$ cat src/rtl/program_loader_if.sv
`default_nettype none
// ============================================================================
// Module      : program_loader_if
// Description : Byte-stream handshake and memory write bus for program_loader.
// Revision    : 1.0 - initial release
// ============================================================================
interface program_loader_if;
  logic [7:0]  in_byte;
  logic        in_valid;
  logic        in_ready;
  logic [31:0] address;
  logic [31:0] memIn;
  logic        write;

  // master: host bridge and memory side; slave: the loader itself
  modport master (
    output in_byte,
    output in_valid,
    input  in_ready,
    input  address,
    input  memIn,
    input  write
  );

  modport slave (
    input  in_byte,
    input  in_valid,
    output in_ready,
    output address,
    output memIn,
    output write
  );
endinterface
`default_nettype wire

$ cat src/rtl/program_loader.sv
`default_nettype none
// ============================================================================
// Module      : program_loader
// Description : Packs a host byte stream into little-endian 32-bit words and
//               writes them to word-aligned, incrementing memory addresses.
//               Optional trailing checksum word: PROGRAM_LOADER_CHECKSUM_EN.
// Revision    : 1.0 - initial release
// ============================================================================
module program_loader #(
  parameter int CNT_W = 16,
  parameter int DEBUG = 0
) (
  input  logic             clk,
  input  logic             reset,
  input  logic             start,
  input  logic [31:0]      base_addr,
  input  logic [CNT_W-1:0] word_count,
  program_loader_if.slave  bus,
  output logic             busy,
  output logic             done,
  output logic             error
);

  typedef enum logic [2:0] {
    ST_IDLE  = 3'd0,
    ST_RECV  = 3'd1,
    ST_WRITE = 3'd2,
    ST_CHECK = 3'd3,
    ST_DONE  = 3'd4
  } state_t;

  state_t           state_q, state_d;
  logic [31:0]      addr_q, addr_d;
  logic [31:0]      mem_data_q, mem_data_d;
  logic [23:0]      part_q, part_d;
  logic [1:0]       byte_idx_q, byte_idx_d;
  logic [CNT_W-1:0] word_cnt_q, word_cnt_d;
  logic [CNT_W-1:0] word_total_q, word_total_d;
  logic             done_q, done_d;
  logic             error_q, error_d;
`ifdef PROGRAM_LOADER_CHECKSUM_EN
  logic [31:0]      sum_q, sum_d;
`endif

  logic             byte_accept;
  logic [23:0]      part_ins;
  logic [31:0]      full_word;
  logic [CNT_W-1:0] word_cnt_inc;

`ifdef PROGRAM_LOADER_CHECKSUM_EN
  assign bus.in_ready = (state_q == ST_RECV) || (state_q == ST_CHECK);
  assign busy         = (state_q == ST_RECV) || (state_q == ST_WRITE) || (state_q == ST_CHECK);
`else
  assign bus.in_ready = (state_q == ST_RECV);
  assign busy         = (state_q == ST_RECV) || (state_q == ST_WRITE);
`endif
  assign bus.write    = (state_q == ST_WRITE);
  assign bus.address  = addr_q;
  assign bus.memIn    = mem_data_q;
  assign done         = done_q;
  assign error        = error_q;

  assign byte_accept  = bus.in_valid && bus.in_ready;
  assign full_word    = {bus.in_byte, part_q};
  assign word_cnt_inc = word_cnt_q + 1'b1;

  // First byte of a word lands in the least significant lane
  always_comb begin
    part_ins = part_q;
    case (byte_idx_q)
      2'd0:    part_ins[7:0]   = bus.in_byte;
      2'd1:    part_ins[15:8]  = bus.in_byte;
      2'd2:    part_ins[23:16] = bus.in_byte;
      default: part_ins        = part_q;
    endcase
  end

  always_comb begin
    state_d      = state_q;
    addr_d       = addr_q;
    mem_data_d   = mem_data_q;
    part_d       = part_q;
    byte_idx_d   = byte_idx_q;
    word_cnt_d   = word_cnt_q;
    word_total_d = word_total_q;
    done_d       = done_q;
    error_d      = error_q;
`ifdef PROGRAM_LOADER_CHECKSUM_EN
    sum_d        = sum_q;
`endif

    case (state_q)
      ST_IDLE, ST_DONE: begin
        if (start) begin
          if (base_addr[1:0] != 2'b00) begin
            state_d = ST_DONE;
            done_d  = 1'b1;
            error_d = 1'b1;
          end else if (word_count == '0) begin
            state_d = ST_DONE;
            done_d  = 1'b1;
            error_d = 1'b0;
          end else begin
            state_d      = ST_RECV;
            addr_d       = base_addr;
            part_d       = '0;
            byte_idx_d   = 2'd0;
            word_cnt_d   = '0;
            word_total_d = word_count;
            done_d       = 1'b0;
            error_d      = 1'b0;
`ifdef PROGRAM_LOADER_CHECKSUM_EN
            sum_d        = '0;
`endif
          end
        end
      end

      ST_RECV: begin
        if (byte_accept) begin
          if (byte_idx_q == 2'd3) begin
            mem_data_d = full_word;
            part_d     = '0;
            byte_idx_d = 2'd0;
            state_d    = ST_WRITE;
          end else begin
            part_d     = part_ins;
            byte_idx_d = byte_idx_q + 2'd1;
          end
        end
      end

      ST_WRITE: begin
        addr_d     = addr_q + 32'd4;
        word_cnt_d = word_cnt_inc;
`ifdef PROGRAM_LOADER_CHECKSUM_EN
        sum_d      = sum_q + mem_data_q;
`endif
        if (word_cnt_inc == word_total_q) begin
`ifdef PROGRAM_LOADER_CHECKSUM_EN
          state_d = ST_CHECK;
`else
          state_d = ST_DONE;
          done_d  = 1'b1;
          error_d = 1'b0;
`endif
        end else begin
          state_d = ST_RECV;
        end
      end

`ifdef PROGRAM_LOADER_CHECKSUM_EN
      // Trailing checksum word is compared, never written to memory
      ST_CHECK: begin
        if (byte_accept) begin
          if (byte_idx_q == 2'd3) begin
            part_d     = '0;
            byte_idx_d = 2'd0;
            done_d     = 1'b1;
            error_d    = (full_word != sum_q);
            state_d    = ST_DONE;
          end else begin
            part_d     = part_ins;
            byte_idx_d = byte_idx_q + 2'd1;
          end
        end
      end
`endif

      default: state_d = ST_IDLE;
    endcase
  end

  always_ff @(posedge clk) begin
    if (reset) begin
      state_q      <= ST_IDLE;
      addr_q       <= '0;
      mem_data_q   <= '0;
      part_q       <= '0;
      byte_idx_q   <= '0;
      word_cnt_q   <= '0;
      word_total_q <= '0;
      done_q       <= 1'b0;
      error_q      <= 1'b0;
`ifdef PROGRAM_LOADER_CHECKSUM_EN
      sum_q        <= '0;
`endif
    end else begin
      state_q      <= state_d;
      addr_q       <= addr_d;
      mem_data_q   <= mem_data_d;
      part_q       <= part_d;
      byte_idx_q   <= byte_idx_d;
      word_cnt_q   <= word_cnt_d;
      word_total_q <= word_total_d;
      done_q       <= done_d;
      error_q      <= error_d;
`ifdef PROGRAM_LOADER_CHECKSUM_EN
      sum_q        <= sum_d;
`endif
    end
  end

  generate
    if (DEBUG != 0) begin : g_debug
`ifndef SYNTHESIS
      always_ff @(posedge clk) begin
        if (!reset && bus.write)
          $display("LDR: wrote %08h at %08h", bus.memIn, bus.address);
      end
`endif
    end
  endgenerate

endmodule
`default_nettype wire

$ cat src/flat_wrapper.sv
// flat-port wrapper written by rule: the top's interface ports become plain ports
module program_loader_flat 
#(
  parameter int CNT_W = 16,
  parameter int DEBUG = 0
)
  (clk, reset, start, base_addr, word_count, busy, done, error, bus_in_byte, bus_in_valid, bus_in_ready, bus_address, bus_memIn, bus_write);
  program_loader_if bus_i ();
  input  logic clk;
  input  logic reset;
  input  logic start;
  input  logic [31:0] base_addr;
  input  logic [CNT_W-1:0] word_count;
  output logic busy;
  output logic done;
  output logic error;
  input wire logic [$bits(bus_i.in_byte)-1:0] bus_in_byte;
  input wire logic [$bits(bus_i.in_valid)-1:0] bus_in_valid;
  output wire logic [$bits(bus_i.in_ready)-1:0] bus_in_ready;
  output wire logic [$bits(bus_i.address)-1:0] bus_address;
  output wire logic [$bits(bus_i.memIn)-1:0] bus_memIn;
  output wire logic [$bits(bus_i.write)-1:0] bus_write;
  assign bus_i.in_byte = bus_in_byte;
  assign bus_i.in_valid = bus_in_valid;
  assign bus_in_ready = bus_i.in_ready;
  assign bus_address = bus_i.address;
  assign bus_memIn = bus_i.memIn;
  assign bus_write = bus_i.write;
  program_loader #(.CNT_W(CNT_W), .DEBUG(DEBUG)) u_core (.clk(clk), .reset(reset), .start(start), .base_addr(base_addr), .word_count(word_count), .bus(bus_i), .busy(busy), .done(done), .error(error));
endmodule
$ cat config.mk
export PLATFORM = ihp-sg13g2
export DESIGN_NAME = program_loader_flat
export DESIGN_NICKNAME = d
export VERILOG_FILES = /design/src/rtl/program_loader_if.sv /design/src/rtl/program_loader.sv /design/src/flat_wrapper.sv
export SDC_FILE = /design/constraint.sdc
export NUM_CORES = 1
export LEC_CHECK = 0
export BUFFER_PORTS_ARGS = -buffer_cell sg13g2_buf_2
export CAP_MARGIN = 20
export CORE_MARGIN = 25
export CORE_UTILIZATION = 45
export CTS_BUF_LIST = sg13g2_buf_2
export DETAILED_ROUTE_END_ITERATION = 10
export PLACE_DENSITY_LB_ADDON = 0.15
export SYNTH_ARGS = -nofsm -noshare
export SYNTH_HDL_FRONTEND = slang
export SYNTH_SLANG_ARGS = --single-unit
export TNS_END_PERCENT = 20
$ cat constraint.sdc
create_clock -name clk -period 3.1 [get_ports clk]
set_clock_uncertainty 0.05 [all_clocks]
set_input_delay 0 -clock clk [delete_from_list [all_inputs] [get_ports clk]]
set_output_delay 0 -clock clk [all_outputs]
set_load 0.02 [all_outputs]
==> impl_metrics.tcl, run 1 <==
set metrics [dict create \
    status "finished with violations" \
    violations "max-fanout violations" \
    start_util 0.464 \
    ir_drop_mv 2.30 \
    cts_tree "done" \
    synth_cells 835 \
    wl_metal4_um 407 \
    grt_setup_unrepaired "no" \
    synth_ff_type "dfrbpq_1" \
    cts_max_level 5 \
    synth-seq-cells 127 \
    crit_arrival_ps 2270 \
    min_period_ps 2010 \
    post-route-drc-count 0 \
    wirelength_um 28500 \
    power_density_nw_per_um2 204 \
    slew_headroom 0.817 \
    crit_path_start_kind "flop" \
    die_h_um 217 \
    holdCritPathClass "primary input to flop" \
    io_buffers 128 \
    worstSetupPathType "flop to flop" \
    core_area_um2 27100 \
    clockBufferDepth 3 \
    regToRegSetupSlack_ps 1090 \
    syn_area_um2 12600 \
    crit_fanout 8 \
    metal3_length_um 13700 \
    num_vias 6654 \
    vias_per_cell 5.56 \
    holdWs_ps 65.1 \
    die_w_um 217 \
    ios 129 \
    drt-metal2-wl_um 14500 \
    grt-ovfl-total 0 \
    synth_cell_type_count 30 \
    n_antenna_cell 0 \
    finalMaxSlewViolations 0 \
    clk_pin_slew_ps 50 \
    grt_antenna_before_repair 0 \
    drtIter0Drc 371 \
    max_freq_mhz 499 \
    syn_area_per_cell_um2 15.1 \
    top_layer "Metal4" \
    final_common_cell "buf_2" \
    num_rows 43 \
    root_buffer "buf_2" \
    worstMarginPinSlew_ps 459 \
    dieArea_um2 47200 \
    grt_pass1_wl_um 44200 \
    timing.final.hold_violations 0 \
    routabilityCongestion 0.514 \
    finalCritPeriodShare 0.647 \
    tap_cells 0 \
    crit_required_ps 3360 \
    grt_max_degree 17 \
    setup_viol 0 \
    crit_path_end_kind "flop" \
    dp_hpwl_um 21800 \
    fillCellCount 1558 \
    final_cell_mix "buf_2, nand2_1, dfrbpq_1, tiehi, a21oi_1" \
    globalRouteTotalUtil 0.0795 \
    nets 1258 \
    wire_per_inst_um 23.8 \
    numCtsBuffers 49 \
    r2r_cells 10 \
    grt_pass1_vias 6853 \
    cap_violations 0 \
    cts.sinks 127 \
    postCtsSetupRepairBufs 0 \
    drv_fanout 1 \
    ys_seq_area_frac 0.495 \
    static-leakage-power_nw 749 \
    drt_first_pass_iters 4 \
    drive_gt1_frac 0.150 \
    yosysWarnings 1 \
    post-route-util 0.591 \
    clkLatencyLatePin_ps 450 \
    hold_depth 4 \
    drtAntennaViolNets 0 \
    area_delta_synth_final_pct 27.3 \
    final.setup.tns_ps 0 \
]
[final timing paths]
check                                startpoint                             endpoint
max              u_core.state_q[0]$_SDFFE_PP0P_  u_core.bus.address[14]$_SDFFE_PP0P_
min                               word_count[9]  u_core.word_total_q[9]$_SDFFE_PP0P_
min reg2reg  u_core.bus.address[0]$_SDFFE_PP0P_   u_core.bus.address[0]$_SDFFE_PP0P_
max reg2reg      u_core.state_q[0]$_SDFFE_PP0P_  u_core.bus.address[14]$_SDFFE_PP0P_
[cells by family after synthesis]
kind of cell | synth area share
AND/OR/NAND/NOR | 0.241
multiplexers | 0.00895
XOR/XNOR | 0.0219
other | 0.000577
flip-flops | 0.495
AO/OA/AOI/OAI | 0.173
buffers and inverters | 0.0596
[state kept, by name, indices dropped and copies added (netlist names)]
name,cells
u_core.word_cnt_q,16
u_core.byte_idx_q,2
u_core.done,1
u_core.error,1
u_core.bus.address,32
u_core.word_total_q,16
u_core.state_q,3
u_core.bus.memIn,32
u_core.part_q,24
[timing repair]
action	CTS	global route
hold buffers	62	0
resized for setup	0	0
endpoints found under the hold margin	85	0
[cell usage after synthesis, types with 6 or more instances]
master    count  area (um2)
nor4_1        8        87.1
nand3_1      42         381
xor2_1        6        87.1
a21oi_1     125        1130
a21o_1        9         114
and3_1       13         165
buf_1        63         457
o21ai_1      62         562
nand4_1      13         142
a221oi_1     12         174
a22oi_1      18         195
xnor2_1      13         189
and2_1       14         127
nor2_1       48         348
nand2b_1     19         172
inv_1        28         152
dfrbpq_1    127        6220
or2_1         6        54.4
nor3_1       23         209
nand3b_1      6        76.2
nor2b_1      10        90.7
nand2_1     147        1070
[per-stage QoR]
step                      cell area [um2]  total power, mW  instances  setup slack, ps
after floorplan                     13500             2.43        961             1380
after global placement              14500             2.52       1085             1190
after detailed placement            14500             2.52       1085             1110
after CTS                           16000             3.27       1197             1110
after global routing                16000             3.38       1197              863
final                               16000             3.27       1197             1090
[power breakdown]
group          switching (mW)  internal [mW]  total (mW)
clock network           0.416          0.311       0.728
registers              0.0243           2.25        2.28
logic                   0.144          0.121       0.265
total                   0.585           2.68        3.27
[layout make-up]
| class | instances | area [um2] | share of cell area |
|---|---|---|---|
| multi-input cells | 607 | 5600 | 0.350 |
| inverters | 28 | 152 | 0.00952 |
| repair buffers | 258 | 2670 | 0.167 |
| clock inverters | 1 | 5.44 | 0.000340 |
| clock buffers | 49 | 445 | 0.0278 |
| tie cells | 127 | 922 | 0.0576 |
| flip-flops and latches | 127 | 6220 | 0.389 |
[worst max-delay path: stages, from the launching register on]
cell and delay [ps]:
dfrbpq_1 200, inv_1 70, nand3b_1 170, inv_1 70, buf_1 200, buf_1 200
and3_1 190, and2_1 120, o21ai_1 70, a221oi_1 150, dlygate4sd3_1 400
[per-layer routing]
layer	up-vias	global-route usage
Metal5	-	0
Metal4	0	0
Metal3	96	0.137
Metal1	3553	-
Metal2	3005	0.186
Power figures use the tool's default switching activity.
==> inputs of run 2 (changes only) <==
==> constraint.sdc (replaced) <==
create_clock -name clk -period 2.09 [get_ports clk]
set_clock_uncertainty 0.05 [all_clocks]
set_input_delay 0 -clock clk [delete_from_list [all_inputs] [get_ports clk]]
set_output_delay 0 -clock clk [all_outputs]
set_load 0.02 [all_outputs]
==> run 2 against run 1 <==
Effect of this change: the run still ends with max-fanout violations unresolved; non-clock buffer count rose by 14; final cell count rose by 1.2%; final area rose by 1.1%; wire length rose by 0.18%; die area did not move; power rose by 49%; sequential share of layout area fell by 0.44 points; count of clock-buffer cells in the layout did not move; setup slack got worse by 1000 ps; highest routed layer unchanged.
==> impl_metrics.tcl, run 2 (synthesis results as in run 1) <==
set metrics [dict create \
    p_sw_frac 0.180 \
    worstSetupPathType "primary input to flop" \
    numCtsBuffers 49 \
    post-route-drc-count 0 \
    routabilityCongestion 0.515 \
    n_antenna_cell 0 \
    max_freq_mhz 497 \
    num_rows 43 \
    grt_max_degree 17 \
    grt_setup_unrepaired "yes" \
    grt_antenna_before_repair 0 \
    final_cell_mix "buf_2, nand2_1, dfrbpq_1, tiehi, a21oi_1" \
    setup_viol 0 \
    drtAntennaViolNets 0 \
    cts.sinks 127 \
    nets 1272 \
    crit_arrival_ps 2280 \
    status "finished with violations" \
    vias_per_cell 5.55 \
    finalMaxSlewViolations 0 \
    grt-ovfl-total 0 \
    tap_cells 0 \
    power_density_nw_per_um2 300 \
    static-leakage-power_nw 746 \
    fillCellCount 1522 \
    dp_hpwl_um 21700 \
    drtIter0Drc 362 \
    violations "max-fanout violations" \
    r2r_cells 9 \
    die_h_um 217 \
    holdWs_ps 72.6 \
    crit_path_end_kind "flop" \
    io_buffers 128 \
    clk_pin_slew_ps 50 \
    holdCritPathClass "primary input to flop" \
    min_from "word_count[1]" \
    clockBufferDepth 3 \
    final_common_cell "buf_2" \
    cap_violations 0 \
    wire_per_inst_um 23.6 \
    final_area_um2 16200 \
    clkLatencyLatePin_ps 440 \
    drive_gt1_frac 0.157 \
    die_w_um 217 \
    crit_fanout 8 \
    wirelength_um 28600 \
    finalCritPeriodShare 0.962 \
    grt_pass1_wl_um 44500 \
    placed_cell_area_um2 14600 \
    cp_common_cell "dlygate4sd3_1" \
    power.switching_uw 877 \
    min_period_ps 2010 \
    drv_fanout 1 \
    seqPwrFrac 0.694 \
    drt_first_pass_iters 4 \
    timing.final.hold_violations 0 \
    pwr-share-comb 0.082 \
    worstMarginPinSlew_ps 400 \
    r2r-start "u_core.state_q[0]$_SDFFE_PP0P_" \
    crit_path_start_kind "primary input" \
    area_delta_synth_final_pct 28.8 \
    power.internal_mw 3.99 \
    cts_tree "done" \
    cp_slowest_cell "dlygate4sd3_1" \
    clkPwrFrac 0.223 \
    postCtsSetupRepairBufs 0 \
    core_area_um2 27100 \
    max_stage_delay_ps 380 \
    hold_depth 4 \
    crit_chain "dlygate4sd3_1 -> buf_2 -> nor4_1 -> nand4_1 -> a21o_1 -> o21ai_1 -> buf_1 -> a221oi_1 -> a21oi_1 -> dlygate4sd3_1" \
    start_util 0.464 \
    dieArea_um2 47200 \
    crit_required_ps 2360 \
    critPathLaunch "word_count[6]" \
    cts_max_level 5 \
    globalRouteTotalUtil 0.0798 \
    grt_pass1_vias 6811 \
    num_vias 6723 \
    ios 129 \
    slew_headroom 0.841 \
    root_buffer "buf_2" \
    ir_drop_mv 6.16 \
]
-- run 2: changes by cell type in the layout (fill, tap and decap cells not counted), moves of 2 or more --
cell	change
buf_1	+5
buf_2	+3
buf_4	+2
dlygate4sd3_1	+4
nand2_1	-2
nand2_2	+2
-- run 2: final timing paths --
check                                              to  slack [ps]
setup / recovery  u_core.bus.address[31]$_SDFFE_PP0P_          80
hold / removal    u_core.word_total_q[1]$_SDFFE_PP0P_          70
setup reg to reg  u_core.word_total_q[6]$_SDFFE_PP0P_         180
hold reg to reg    u_core.bus.address[1]$_SDFFE_PP0P_         230
-- run 2: layout make-up --
class                      instances  area [um2]  area share
sequential                       127        6220       0.384
multi-input combinational        607        5620       0.347
timing repair buffer             272        2830       0.174
tie                              127         922      0.0569
clock buffer                      49         445      0.0275
inverter                          28         152     0.00941
clock inverter                     1        5.44    0.000336
-- run 2: metrics by stage --
| step | util | instances | power (mW) | TNS [ps] | setup slack, ps |
|---|---|---|---|---|---|
| 6_report | 0.598 | 1211 | 4.86 | 0 | 78.6 |
| 3_3_place_gp | 0.541 | 1095 | 3.74 | 0 | 295 |
| 2_1_floorplan | - | 961 | 3.61 | 0 | 369 |
| 5_1_grt | 0.598 | 1211 | 5.04 | -16.0 | -16.0 |
| 3_5_place_dp | 0.541 | 1095 | 3.75 | 0 | 251 |
| 4_1_cts | 0.597 | 1211 | 4.87 | 0 | 26.2 |
-- run 2: per-layer routing --
layer	track usage	routed length, um	up-vias
Metal3	0.135	13400	113
Metal2	0.190	14600	3023
Metal5	0	0	-
Metal4	0	613	0
Metal1	-	-	3587
-- run 2: critical path, delay by kind of cell --
family                 cells  cell delay, ps
AO/OA/AOI/OAI              4             640
buffers and inverters      4            1050
AND/OR/NAND/NOR            2             590
-- run 2: timing repair --
item,in CTS,in global routing
hold buffers,66,0
gates resized for setup,0,6
setup endpoints to repair,0,4
endpoints found under the hold margin,94,0
-- run 2: power by group through the flow --
stage          Sequential (mW)  Clock [mW]  Combinational [mW]
4_1_cts                   3.38        1.10               0.395
3_3_place_gp              3.43           0               0.319
3_5_place_dp              3.43           0               0.319
5_1_grt                   3.38        1.22               0.443
2_1_floorplan             3.43           0               0.171
6_report                  3.38        1.09               0.401
==> inputs of run 3 (changes only) <==
--- a/config.mk
+++ b/config.mk
@@ -8,7 +8,7 @@
 export BUFFER_PORTS_ARGS = -buffer_cell sg13g2_buf_2
 export CAP_MARGIN = 20
 export CORE_MARGIN = 25
-export CORE_UTILIZATION = 45
+export CORE_UTILIZATION = 42
 export CTS_BUF_LIST = sg13g2_buf_2
 export DETAILED_ROUTE_END_ITERATION = 10
 export PLACE_DENSITY_LB_ADDON = 0.15
==> run 3 against run 2 <==
Effect of this change: the run still ends with max-fanout violations unresolved; critical path type unchanged; first-iteration DRC count decreased by 10%; worst hold slack lost 1.3 ps; register-to-register slack got worse by 70 ps; via count about the same; maximum frequency is 0.39% lower; final area shrank 0.21%; flip-flop and latch count unchanged.
==> impl_metrics.tcl, run 3 (synthesis results as in run 1) <==
set metrics [dict create \
    num_vias 6724 \
    top_layer "Metal4" \
    drtIter0Drc 325 \
    tap_cells 0 \
    drt-metal2-wl_um 15200 \
    numCtsBuffers 49 \
    area_delta_synth_final_pct 28.5 \
    max_stage_delay_ps 370 \
    grt_pass1_wl_um 45900 \
    min_period_ps 2020 \
    placed_cell_area_um2 14600 \
    grt_setup_unrepaired "yes" \
    holdCritPathClass "primary input to flop" \
    clk_pin_slew_ps 50 \
    n_antenna_cell 0 \
    worstMarginPinSlew_ps 452 \
    finalMaxSlewViolations 0 \
    slew_headroom 0.820 \
    wire_per_inst_um 24.4 \
    crit_buf_inv 5 \
    seqCellArea_um2 6220 \
    status "finished with violations" \
    crit_path_start_kind "primary input" \
    start_util 0.429 \
    crit_arrival_ps 2270 \
    worstSetupPathType "primary input to flop" \
    grt-ovfl-total 0 \
    setup_viol 0 \
    power_mw 4.89 \
    cts_max_level 5 \
    drive_gt1_frac 0.151 \
    routabilityCongestion 0.516 \
    final_common_cell "buf_2" \
    final.setup.tns_ps 0 \
    drv_fanout 1 \
    clockBufferDepth 3 \
    nets 1275 \
    metal3_length_um 14000 \
    clkLatencyLatePin_ps 440 \
    wirelength_um 29600 \
    grt_antenna_before_repair 0 \
    globalRouteTotalUtil 0.0803 \
    crit_fanout 8 \
    vias_per_cell 5.54 \
    num_rows 45 \
    grt_max_degree 17 \
    core_area_um2 29300 \
    finalCritPeriodShare 0.966 \
    cts_tree "done" \
    grt_pass1_vias 6987 \
    crit_chain "dlygate4sd3_1 -> buf_2 -> nor4_1 -> nand4_1 -> nand2_1 -> nand2b_1 -> buf_1 -> buf_1 -> nand2_1 -> a21oi_1 -> dlygate4sd3_1" \
    violations "max-fanout violations" \
    crit_required_ps 2340 \
    cap_violations 0 \
    ios 129 \
    die_h_um 223 \
    fillCellCount 1704 \
    dieArea_um2 49700 \
    multiInputGateArea_um2 5600 \
    post-route-util 0.551 \
    cp_top_family "buffers and inverters" \
    die_w_um 223 \
    wl_metal4_um 398 \
    drtAntennaViolNets 0 \
    root_buffer "buf_2" \
    post-route-drc-count 0 \
    crit_path_end_kind "flop" \
    static-leakage-power_nw 886 \
    max_freq_mhz 495 \
    final_cell_mix "buf_2, nand2_1, dfrbpq_1, tiehi, a21oi_1" \
    power_density_nw_per_um2 303 \
    ir_drop_mv 5.10 \
    final_area_um2 16200 \
    dp_hpwl_um 22300 \
    io_buffers 128 \
    cp_slowest_cell "dlygate4sd3_1" \
    timing.final.hold_violations 0 \
    cts.sinks 127 \
    drt_first_pass_iters 4 \
]
-- run 3: cell count changes in the layout (fill, tap and decap cells not counted), sizes merged --
| cell | change |
|---|---|
| buf | +5 |
| dlygate4sd3 | -2 |
-- run 3: worst paths after layout --
check / cells after the start / start / end / slack [ps]
max: 11 / word_count[5] / u_core.word_total_q[5]$_SDFFE_PP0P_ / 70
min: 4 / word_count[2] / u_core.word_total_q[2]$_SDFFE_PP0P_ / 70
max reg2reg: 9 / u_core.state_q[1]$_SDFFE_PP0P_ / u_core.word_total_q[5]$_SDFFE_PP0P_ / 110
min reg2reg: 1 / u_core.bus.address[1]$_SDFFE_PP0P_ / u_core.bus.address[1]$_SDFFE_PP0P_ / 220
-- run 3: layout make-up --
| cell class | count | area share |
|---|---|---|
| Inverter | 28 | 0.00943 |
| Multi-Input combinational cell | 607 | 0.346 |
| Sequential cell | 127 | 0.385 |
| Timing Repair Buffer | 275 | 0.174 |
| Tie cell | 127 | 0.0571 |
| Clock buffer | 49 | 0.0275 |
| Clock inverter | 1 | 0.000337 |
-- run 3: per-stage QoR --
| stage | instances | setup WS, ps | hold slack [ps] |
|---|---|---|---|
| after floorplan | 961 | 369 | 55.8 |
| after global placement | 1097 | 299 | 130 |
| after detailed placement | 1097 | 228 | 133 |
| after CTS | 1211 | 10.9 | 49.8 |
| after global routing | 1214 | -107 | 6.75 |
| final | 1214 | 70.8 | 71.2 |
-- run 3: what timing repair did --
item                       CTS  global route
hold buffers                64             0
setup buffers                0             3
setup endpoints to repair    0             3
resized for setup            0             1
hold endpoints to repair    99             0
-- run 3: layer usage --
metal | vias to the layer above | track usage
Metal5 | - | 0
Metal4 | 0 | 0.00107
Metal3 | 86 | 0.137
Metal2 | 3044 | 0.189
Metal1 | 3594 | -
-- run 3: where the power goes --
| part | internal (mW) | total [mW] | switching [mW] |
|---|---|---|---|
| logic | 0.183 | 0.402 | 0.219 |
| registers | 3.34 | 3.38 | 0.0362 |
| clock network | 0.461 | 1.11 | 0.652 |
| total | 3.98 | 4.89 | 0.908 |
-- run 3: worst min-delay path: cells and delay by family --
family          cells  cell delay (ps)
buf+inv             2              440
compound gates      1               50
simple gates        1               30
